[config.mk]
export PLATFORM = asap7
export DESIGN_NAME = elevator_ctrl_flat
export DESIGN_NICKNAME = d
export VERILOG_FILES = /design/src/rtl/elevator_if.sv /design/src/rtl/elevator_ctrl.sv /design/src/flat_wrapper.sv
export SDC_FILE = /design/constraint.sdc
export NUM_CORES = 1
export LEC_CHECK = 0
export ABC_CLOCK_PERIOD_IN_PS = 410
export BUFFER_PORTS_ARGS = -buffer_cell BUFx2_ASAP7_75t_R
export CAP_MARGIN = 20
export CORE_MARGIN = 1.5
export CORE_UTILIZATION = 50
export CORNER = BC
export DETAILED_ROUTE_END_ITERATION = 8
export PLACE_DENSITY = 0.8
export SYNTH_ARGS = -nofsm -noshare
export SYNTH_HDL_FRONTEND = slang
export SYNTH_SLANG_ARGS = --single-unit
export TNS_END_PERCENT = 5
[constraint.sdc]
# times in ps, capacitances in fF
create_clock -name clklento -period 410 [get_ports clklento]
set_input_delay 41 -clock clklento [delete_from_list [all_inputs] [get_ports clklento]]
set_output_delay 41 -clock clklento [all_outputs]
set_load 5 [all_outputs]
[src/rtl/elevator_if.sv]
// Car-controller signal bundle: calls and door handshake in, car status out.
interface elevator_if #(
    parameter int N_FLOORS = 4,
    parameter int FW       = (N_FLOORS > 1) ? $clog2(N_FLOORS) : 1
);
    logic [N_FLOORS-1:0] call_btn;
    logic                door_done;
    logic                door_open;
    logic [FW-1:0]       floor;
    logic                moving_up;
    logic                moving_down;
    logic [N_FLOORS-1:0] pending;
    logic                busy;

    modport master (
        output call_btn, door_done,
        input  door_open, floor, moving_up, moving_down, pending, busy
    );

    modport slave (
        input  call_btn, door_done,
        output door_open, floor, moving_up, moving_down, pending, busy
    );
endinterface

[src/rtl/elevator_ctrl.sv]
// Elevator car-motion controller: latches floor calls, serves them in collective (SCAN) order,
// and hands each stop to the door stage with a one-cycle door_open pulse.
module elevator_ctrl #(
    parameter int N_FLOORS     = 4,
    parameter int TRAVEL_TICKS = 2000,
    parameter int DOOR_TIMEOUT = 3000
) (
    input  logic     clklento,
    input  logic     rst,
    elevator_if.slave bus
);
    localparam int FW = (N_FLOORS > 1) ? $clog2(N_FLOORS) : 1;
    localparam int TW = $clog2(TRAVEL_TICKS + 1);
    localparam int DW = $clog2(DOOR_TIMEOUT + 1);

    typedef enum logic [2:0] {
        IDLE,
        MOVE_UP,
        MOVE_DOWN,
        ARRIVE,
        DOOR_WAIT
    } state_t;

    state_t              state_q, state_d;
    logic [FW-1:0]       floor_q, floor_d;
    logic [N_FLOORS-1:0] pending_q, pending_d;
    logic [TW-1:0]       travel_q, travel_d;
    logic [DW-1:0]       door_cnt_q, door_cnt_d;
    logic                has_dir_q, has_dir_d;
    logic                dir_up_q, dir_up_d;
    logic                door_done_q;
    logic                door_open_q, moving_up_q, moving_down_q, busy_q;

    logic [N_FLOORS-1:0] set_mask, clr_mask;
    logic [FW-1:0]       next_floor;
    logic                door_exit;

    function automatic logic calls_above(input logic [N_FLOORS-1:0] pend, input logic [FW-1:0] fl);
        logic any;
        any = 1'b0;
        for (int i = 0; i < N_FLOORS; i++)
            if (i > int'(fl) && pend[i]) any = 1'b1;
        return any;
    endfunction

    function automatic logic calls_below(input logic [N_FLOORS-1:0] pend, input logic [FW-1:0] fl);
        logic any;
        any = 1'b0;
        for (int i = 0; i < N_FLOORS; i++)
            if (i < int'(fl) && pend[i]) any = 1'b1;
        return any;
    endfunction

    // Stop here if called, else keep heading the same way, else reverse; up wins with no history.
    function automatic state_t decide(input logic [N_FLOORS-1:0] pend, input logic [FW-1:0] fl,
                                      input logic has_dir, input logic dir_up);
        logic above, below;
        above = calls_above(pend, fl);
        below = calls_below(pend, fl);
        if (pend[fl])
            return ARRIVE;
        else if (!has_dir || dir_up)
            return above ? MOVE_UP : (below ? MOVE_DOWN : IDLE);
        else
            return below ? MOVE_DOWN : (above ? MOVE_UP : IDLE);
    endfunction

    always_comb begin
        state_d    = state_q;
        floor_d    = floor_q;
        travel_d   = '0;
        door_cnt_d = '0;
        has_dir_d  = has_dir_q;
        dir_up_d   = dir_up_q;
        next_floor = floor_q;
        door_exit  = 1'b0;
        set_mask   = bus.call_btn;
        clr_mask   = '0;

        // The door is already serving this floor, so its button is ignored; clear beats set.
        if (state_q == ARRIVE || state_q == DOOR_WAIT)
            set_mask[floor_q] = 1'b0;
        if (state_q == ARRIVE)
            clr_mask[floor_q] = 1'b1;
        pending_d = (pending_q | set_mask) & ~clr_mask;

        case (state_q)
            IDLE: state_d = decide(pending_q, floor_q, has_dir_q, dir_up_q);
            MOVE_UP: begin
                if (travel_q == TW'(TRAVEL_TICKS - 1)) begin
                    next_floor = floor_q + 1'b1;
                    floor_d    = next_floor;
                    if (pending_q[next_floor])                state_d = ARRIVE;
                    else if (calls_above(pending_q, next_floor)) state_d = MOVE_UP;
                    else state_d = decide(pending_q, next_floor, has_dir_q, dir_up_q);
                end else begin
                    travel_d = travel_q + 1'b1;
                end
            end
            MOVE_DOWN: begin
                if (travel_q == TW'(TRAVEL_TICKS - 1)) begin
                    next_floor = floor_q - 1'b1;
                    floor_d    = next_floor;
                    if (pending_q[next_floor])                state_d = ARRIVE;
                    else if (calls_below(pending_q, next_floor)) state_d = MOVE_DOWN;
                    else state_d = decide(pending_q, next_floor, has_dir_q, dir_up_q);
                end else begin
                    travel_d = travel_q + 1'b1;
                end
            end
            ARRIVE: state_d = DOOR_WAIT;
            DOOR_WAIT: begin
                door_exit = (bus.door_done && !door_done_q) ||
                            (door_cnt_q == DW'(DOOR_TIMEOUT - 1));
                if (door_exit) state_d = decide(pending_q, floor_q, has_dir_q, dir_up_q);
                else           door_cnt_d = door_cnt_q + 1'b1;
            end
            default: state_d = IDLE;
        endcase

        if (state_d == MOVE_UP) begin
            has_dir_d = 1'b1;
            dir_up_d  = 1'b1;
        end else if (state_d == MOVE_DOWN) begin
            has_dir_d = 1'b1;
            dir_up_d  = 1'b0;
        end
    end

    // Outputs are decoded from the next state so they line up with the registered state.
    always_ff @(posedge clklento or posedge rst) begin
        if (rst) begin
            state_q       <= IDLE;
            floor_q       <= '0;
            pending_q     <= '0;
            travel_q      <= '0;
            door_cnt_q    <= '0;
            has_dir_q     <= 1'b0;
            dir_up_q      <= 1'b0;
            door_done_q   <= 1'b0;
            door_open_q   <= 1'b0;
            moving_up_q   <= 1'b0;
            moving_down_q <= 1'b0;
            busy_q        <= 1'b0;
        end else begin
            state_q       <= state_d;
            floor_q       <= floor_d;
            pending_q     <= pending_d;
            travel_q      <= travel_d;
            door_cnt_q    <= door_cnt_d;
            has_dir_q     <= has_dir_d;
            dir_up_q      <= dir_up_d;
            door_done_q   <= bus.door_done;
            door_open_q   <= (state_d == ARRIVE);
            moving_up_q   <= (state_d == MOVE_UP);
            moving_down_q <= (state_d == MOVE_DOWN);
            busy_q        <= (state_d != IDLE);
        end
    end

    assign bus.door_open   = door_open_q;
    assign bus.floor       = floor_q;
    assign bus.moving_up   = moving_up_q;
    assign bus.moving_down = moving_down_q;
    assign bus.pending     = pending_q;
    assign bus.busy        = busy_q;
endmodule

[src/flat_wrapper.sv]
// flat-port wrapper written by rule: the top's interface ports become plain ports
module elevator_ctrl_flat 
#(
    parameter int N_FLOORS     = 4,
    parameter int TRAVEL_TICKS = 2000,
    parameter int DOOR_TIMEOUT = 3000
)
  (clklento, rst, bus_call_btn, bus_door_done, bus_door_open, bus_floor, bus_moving_up, bus_moving_down, bus_pending, bus_busy);
  elevator_if #(.N_FLOORS(N_FLOORS)) bus_i ();
  input  logic clklento;
  input  logic rst;
  input wire logic [$bits(bus_i.call_btn)-1:0] bus_call_btn;
  input wire logic [$bits(bus_i.door_done)-1:0] bus_door_done;
  output wire logic [$bits(bus_i.door_open)-1:0] bus_door_open;
  output wire logic [$bits(bus_i.floor)-1:0] bus_floor;
  output wire logic [$bits(bus_i.moving_up)-1:0] bus_moving_up;
  output wire logic [$bits(bus_i.moving_down)-1:0] bus_moving_down;
  output wire logic [$bits(bus_i.pending)-1:0] bus_pending;
  output wire logic [$bits(bus_i.busy)-1:0] bus_busy;
  assign bus_i.call_btn = bus_call_btn;
  assign bus_i.door_done = bus_door_done;
  assign bus_door_open = bus_i.door_open;
  assign bus_floor = bus_i.floor;
  assign bus_moving_up = bus_i.moving_up;
  assign bus_moving_down = bus_i.moving_down;
  assign bus_pending = bus_i.pending;
  assign bus_busy = bus_i.busy;
  elevator_ctrl #(.N_FLOORS(N_FLOORS), .TRAVEL_TICKS(TRAVEL_TICKS), .DOOR_TIMEOUT(DOOR_TIMEOUT)) u_core (.clklento(clklento), .rst(rst), .bus(bus_i));
endmodule
==> reports/results.txt, run 1 <==
Worst Setup SP: u_core.bus.floor[1]
Worst Path Arrival: 304 ps
Synth area leaders: DFFASRHQNx1, AND3x1, NAND2x1
Worst vdd ir: 2.68 mV
Minimum clock period: 269 ps
M2 WL: 199 um
Io pins: 17
DRC viols: 0
#FFs+latches synth: 39
H-Tree Depth: 2
Crit end category: flip-flop
M3 Wirelength: 254 um
Most used DFF post-synth: DFFASRHQNx1
Most instantiated cells after synthesis: DFFASRHQNx1, AND3x1, NAND2x1, INVx1, OR3x1
CP required: 446 ps
Hpwl dp: 374 um
Cells after Synth: 212
Final core occ: 59.8%
Global-route wire length before repair: 819 um
DR WL/cell: 1.57 um
Die height: 10.9 um
M4 routed WL: 39 um
Clk Latency, worst-skew pair: 40 ps
Synth cell types: 32
TNS Setup: 0 ps
Final max-slew violation count: 0
Ys async rst share: 100%
Cell area after synthesis: 30.8 um^2
Root Driver: BUFx2
# diodes: 0
Post-CTS setup buffers: 0
Global Route Usage Sum: 5.24%
Synth area leader: DFFASRHQNx1
WL final: 506 um
Syn_area_per_cell: 0.145 um^2
RSZ-0062 raised after global routing: false
Clk pin slew, worst setup/hold paths: 25 ps
Multi-input logic area: 14.2 um^2
Crit path max-delay family: compound AO/OA/AOI/OAI gates
Buffers & Inverters on Critical Path: 0
Vias: 2060
CTS max path bufs: 2
Filler cells: 333
Crit-path max FO: 19
Initial cell density of the core: 52.1%
Hold Fails Final Rpt: 0
TritonRoute pass-1 iters: 2
Core area: 59.2 um^2
Worst-Margin Slew: 133 ps
Die area: 118 um^2
Rel. slew slack: 58.5%
Crit share post-route: 65.6%
Area fraction of the dominant cell type after synthesis: 48.0%
GRT overflow: 0
Max-capacitance violation count: 0
Setup Skew: 4.49 ps
Cts bufs inserted: 5
Port-buffer cells: 16
CTS tree: done
Crit-path cells: NAND2x1 -> AOI22x1 -> OA211x2 -> OA31x2 -> AO221x1 -> AND2x4 -> OR3x2
Worst path max stage delay: 87 ps
Pin count of the biggest net entering global routing: 21
Synth-to-layout area growth: 14.8%
Sequential area share after synthesis: 48.0%
Routed Antenna Nets: 0
Share of cells above drive strength 1: 27.8%
Final setup vio count: 0
Crit Path Class: reg -> reg
Nets: 273
Top-count cell post-synth: DFFASRHQNx1
Site row count: 28
DRT iter0 DRCs: 103
Storage element area: 14.8 um^2
F_max: 3720 MHz
GP Congestion: 0.499
Die width: 10.9 um
Vias per cell: 6.40
Power per standard cell area: 10600 mW/mm^2
Leakage power of the design: 16.9 nW
Vias in the first global route: 1760
Yosys Warn Count: 1
Hold Crit Class: in -> reg
Slowest cell on crit path: DFFASRHQNx1
Startpoint of the worst hold path: bus_door_done
Status: completed
RR Startpoint: u_core.bus.floor[1]
Clk sink count: 39
Startpoint Class: flip-flop
registers in the layout (all words and copies together), names as in the netlist:
signal                  flops
u_core.bus.pending          4
u_core.door_cnt_q          12
u_core.travel_q            11
u_core.bus.moving_up        1
u_core.dir_up_q             1
u_core.bus.floor            2
u_core.bus.moving_down      1
u_core.state_q              3
u_core.door_done_q          1
u_core.bus.door_open        1
u_core.has_dir_q            1
u_core.bus.busy             1
power breakdown:
group	internal, mW	switching [mW]	total [mW]	leakage [nW]
Clock	0.0210	0.0456	0.0666	0.310
Combinational	0.0712	0.0884	0.160	12.4
Sequential	0.129	0.0209	0.150	4.18
Total	0.221	0.155	0.376	16.9
metal layers:
metal,track usage (%),part of all wire (%)
M3,9.90,50
M2,12.3,39
M6,0,0
M7,0,0
M5,1.54,2.2
M4,1.86,7.7
placed cells by master (no fill, tap or decap), drive strengths merged:
cell and count:
AOI211 2, AND4 2, XNOR2 4, OA31 1
AO21 6, NAND2 22, AND3 24, AO221 1
INV 24, XOR2 4, MAJ 1, DFFASRHQN 39
AO32 1, OR3 18, OR5 3, OR2 12
TIEHI 39, BUF 24, AND5 1, AND2 10
NOR2 4, OA21 5, OA22 2, AOI21 2
OA211 6, AOI22 1, OAI21 8
layout make-up:
cell class | count | area share (%)
Sequential cell | 39 | 41.8
Multi-Input combinational cell | 140 | 40.1
Tie cell | 39 | 4.82
Tap cell | 56 | 4.61
Timing Repair Buffer | 18 | 4.24
Inverter | 23 | 2.97
Clock buffer | 6 | 1.24
Clock inverter | 1 | 0.206
per-stage QoR:
stage	area [um^2]	total power, mW	hold WS [ps]	std cells	worst slack (ps)
detailed placement	34.8	0.313	44.5	314	148
CTS	35.4	0.378	11.6	322	144
global placement	34.5	0.310	44.2	313	152
floorplan	32.5	0.297	31.0	250	175
global route	35.4	0.389	10.1	322	133
finish	35.4	0.376	12.6	322	141
timing repair:
| action | in CTS | in global routing |
|---|---|---|
| hold buffers | 1 | 0 |
| gates resized for setup | 0 | 0 |
| hold endpoints to repair | 1 | 0 |
cells by family after synthesis:
family | count (synthesis) | synth area share [%]
adder cells (fa/ha/maj) | 1 | 0.426
AO/OA/AOI/OAI | 35 | 13.5
other | 1 | 0.142
buffers and inverters | 32 | 5.82
AND/OR/NAND/NOR | 96 | 28.0
XOR/XNOR | 8 | 4.16
flip-flops | 39 | 48.0
worst paths after layout:
check,endpoint,depth (start not counted),slack (ps)
setup / recovery,u_core.has_dir_q,7,141
setup reg to reg,u_core.has_dir_q,7,141
max in group asynchronous,u_core.bus.pending[3],3,319
hold / removal,u_core.door_done_q,2,13
hold reg to reg,u_core.door_cnt_q[5],2,49
min in group asynchronous,u_core.door_cnt_q[7],2,30
Note: power is estimated with default switching activity, not from simulation.
==> run 2: changes to the inputs <==
ABC_CLOCK_PERIOD_IN_PS = 220   (was 410)
PLACE_DENSITY = 0.83   (was 0.8)
clock period = 220 ps   (was 410 ps; I/O delays follow)
==> run 2 against run 1 <==
Against the previous run: largest power group unchanged; clock skew down 0.69 ps; clock power grew to 2.6 times the previous value; final cell count rose by 9.0%; wire length up 8.3%; critical path depth stayed put; sequential share of layout area is 3.2 points lower; non-clock buffer count increased by 28; the run now ends with negative setup slack unresolved.
==> reports/results.txt, run 2 (synthesis gave the netlist of run 1 again) <==
Clk pin slew, worst setup/hold paths: 27 ps (was 25 ps)
Routed Antenna Nets: 0 (unchanged)
Root Driver: BUFx2 (unchanged)
Site row count: 28 (unchanged)
Sw Share: 37.8% (was 41.2%)
Crit share post-route: 103% (was 65.6%)
Power per standard cell area: 20900 mW/mm^2 (was 10600 mW/mm^2)
Final core occ: 64.7% (was 59.8%)
Die width: 10.9 um (unchanged)
DR WL/cell: 1.56 um (was 1.57 um)
Die height: 10.9 um (unchanged)
Worst Path Arrival: 253 ps (was 304 ps)
Global-route wire length before repair: 914 um (was 819 um)
Worst vdd ir: 5.29 mV (was 2.68 mV)
Final max-slew violation count: 0 (unchanged)
Slowest cell on crit path: DFFASRHQNx1 (unchanged)
Total power: 0.802 mW (was 0.376 mW)
Worst-Margin Slew: 103 ps (was 133 ps)
Combinational power share: 44.2% (was 42.4%)
GRT overflow: 0 (unchanged)
Worst Setup SP: u_core.door_cnt_q[0] (was u_core.bus.floor[1])
R2R cell count: 7 (unchanged)
Hold Crit Class: in -> reg (unchanged)
Placed insts: 340 (was 314)
F_max: 4400 MHz (was 3720 MHz)
Vias per cell: 6.20 (was 6.40)
Rel. slew slack: 67.7% (was 58.5%)
Pin count of the biggest net entering global routing: 40 (was 21)
Startpoint Class: flip-flop (unchanged)
Status: finished with violations (was completed)
Setup Skew: 3.81 ps (was 4.49 ps)
Final WS setup: -7.04 ps (was 141 ps)
Storage element area: 14.8 um^2 (unchanged)
Hpwl dp: 408 um (was 374 um)
Clk Latency, worst-skew pair: 39 ps (was 40 ps)
WL final: 548 um (was 506 um)
NetSw: 0.303 mW (was 0.155 mW)
H-Tree Depth: 2 (unchanged)
CTS tree: done (unchanged)
Largest register FFs: 12 (unchanged)
Reg power frac: 34.2% (was 39.9%)
Cell internal pwr: 0.498 mW (was 0.221 mW)
Nets: 301 (was 273)
Crit-path max FO: 4 (was 19)
Vias: 2175 (was 2060)
RSZ-0062 raised after global routing: true (was false)
Synth-to-layout area growth: 24.2% (was 14.8%)
Die area: 118 um^2 (unchanged)
TNS Setup: -22.5 ps (was 0 ps)
DRC viols: 0 (unchanged)
Crit end category: flip-flop (unchanged)
Clk sink count: 39 (unchanged)
Clock power share: 21.6% (was 17.7%)
Global Route Usage Sum: 5.77% (was 5.24%)
Minimum clock period: 227 ps (was 269 ps)
Worst path max stage delay: 47 ps (was 87 ps)
Cts bufs inserted: 5 (unchanged)
Filler cells: 316 (was 333)
CP Capture Point: u_core.bus.door_open (was u_core.has_dir_q)
Initial cell density of the core: 52.1% (unchanged)
TritonRoute pass-1 iters: 4 (was 2)
Io pins: 17 (unchanged)
RR Startpoint: u_core.door_cnt_q[0] (was u_core.bus.floor[1])
Most frequent cells in the layout: DFFASRHQNx1, TIEHIx1, BUFx3 (was DFFASRHQNx1, TIEHIx1, AND3x1)
Vias in the first global route: 2019 (was 1760)
Reg2Reg Setup Slack: -7 ps (was 141 ps)
Core area: 59.2 um^2 (unchanged)
Max-capacitance violation count: 0 (unchanged)
Port-buffer cells: 16 (unchanged)
Finished layout cell area: 38.3 um^2 (was 35.4 um^2)
Final setup vio count: 5 (was 0)
Leakage power of the design: 21.4 nW (was 16.9 nW)
Post-layout instance count excluding filler cells: 351 (was 322)
Worst r2r dst: u_core.bus.door_open (was u_core.has_dir_q)
Violated checks: negative setup slack
CP required: 246 ps (was 446 ps)
Hold Fails Final Rpt: 0 (unchanged)
Multi-input logic area: 14.3 um^2 (was 14.2 um^2)
Top reg by flops: u_core.door_cnt_q (unchanged)
Crit Path Class: reg -> reg (unchanged)
Share of cells above drive strength 1: 35.6% (was 27.8%)
Crit-path cells: OR5x1 -> OR5x1 -> AOI21x1 -> BUFx3 -> AOI211x1 -> INVx1 -> AND2x2 (was NAND2x1 -> AOI22x1 -> OA211x2 -> OA31x2 -> AO221x1 -> AND2x4 -> OR3x2)
GP Congestion: 0.533 (was 0.499)
# diodes: 0 (unchanged)
Cell mode on critical path: OR5x1
CTS max path bufs: 2 (unchanged)
Placed cell areas: 37.0 um^2 (was 34.8 um^2)
DRT iter0 DRCs: 92 (was 103)
## run 2: power groups by stage
| stage | clock network (mW) | registers [mW] | logic, mW |
|---|---|---|---|
| 5_1_grt | 0.182 | 0.276 | 0.370 |
| 3_3_place_gp | 0 | 0.279 | 0.331 |
| 2_1_floorplan | 0 | 0.280 | 0.273 |
| 3_5_place_dp | 0 | 0.279 | 0.336 |
| 6_report | 0.173 | 0.274 | 0.354 |
| 4_1_cts | 0.175 | 0.274 | 0.345 |
## run 2: cell type report
type	instances	share of cell area [%]
flip-flops and latches	39	38.6
multi-input cells	140	37.4
well taps	56	4.27
clock buffers	7	2.02
repair buffers	46	10.3
clock inverters	1	0.190
inverters	23	2.74
tie cells	39	4.46
## run 2: per-layer routing
layer  track usage [%]  wire length, um  up-vias
M1                   -                -      837
M2                12.4              206     1213
M5                1.68               13        0
M6                   0                0        0
M7                   0                0        -
M3                12.3              288      110
M4                1.53               40       15
## run 2: stage by stage
stage                     hold WS [ps]  setup slack, ps
after floorplan                   12.0            -11.9
after global placement            25.2           -0.273
after detailed placement          25.2            -4.24
after CTS                         1.31            -5.73
after global routing             0.152            -12.7
final                             2.00            -7.04
## run 2: worst max-delay path, delay by kind of cell, from the launching register on
kind	cells	cell delay, ps
simple gates	3	92
compound gates	2	39
buf+inv	2	36
flops	1	47
## run 2: what timing repair did
action,in CTS,in global routing
hold buffers,2,0
gates cloned,0,0
endpoints found under the hold margin,1,0
pin swaps,8,0
setup buffers,1,0
resized for setup,1,3
endpoints found under the setup margin,5,6
## run 2: worst min-delay path by stage
stage,start,endpoint,slack (ps),cells past startpoint
finish,bus_call_btn[0],u_core.bus.pending[0],2,4
global route,bus_call_btn[0],u_core.bus.pending[0],0.2,4
CTS,bus_call_btn[0],u_core.bus.pending[0],1,4
detailed placement,bus_door_done,u_core.door_done_q,25,1
global placement,bus_door_done,u_core.door_done_q,25,1
floorplan,bus_door_done,u_core.door_done_q,12,0
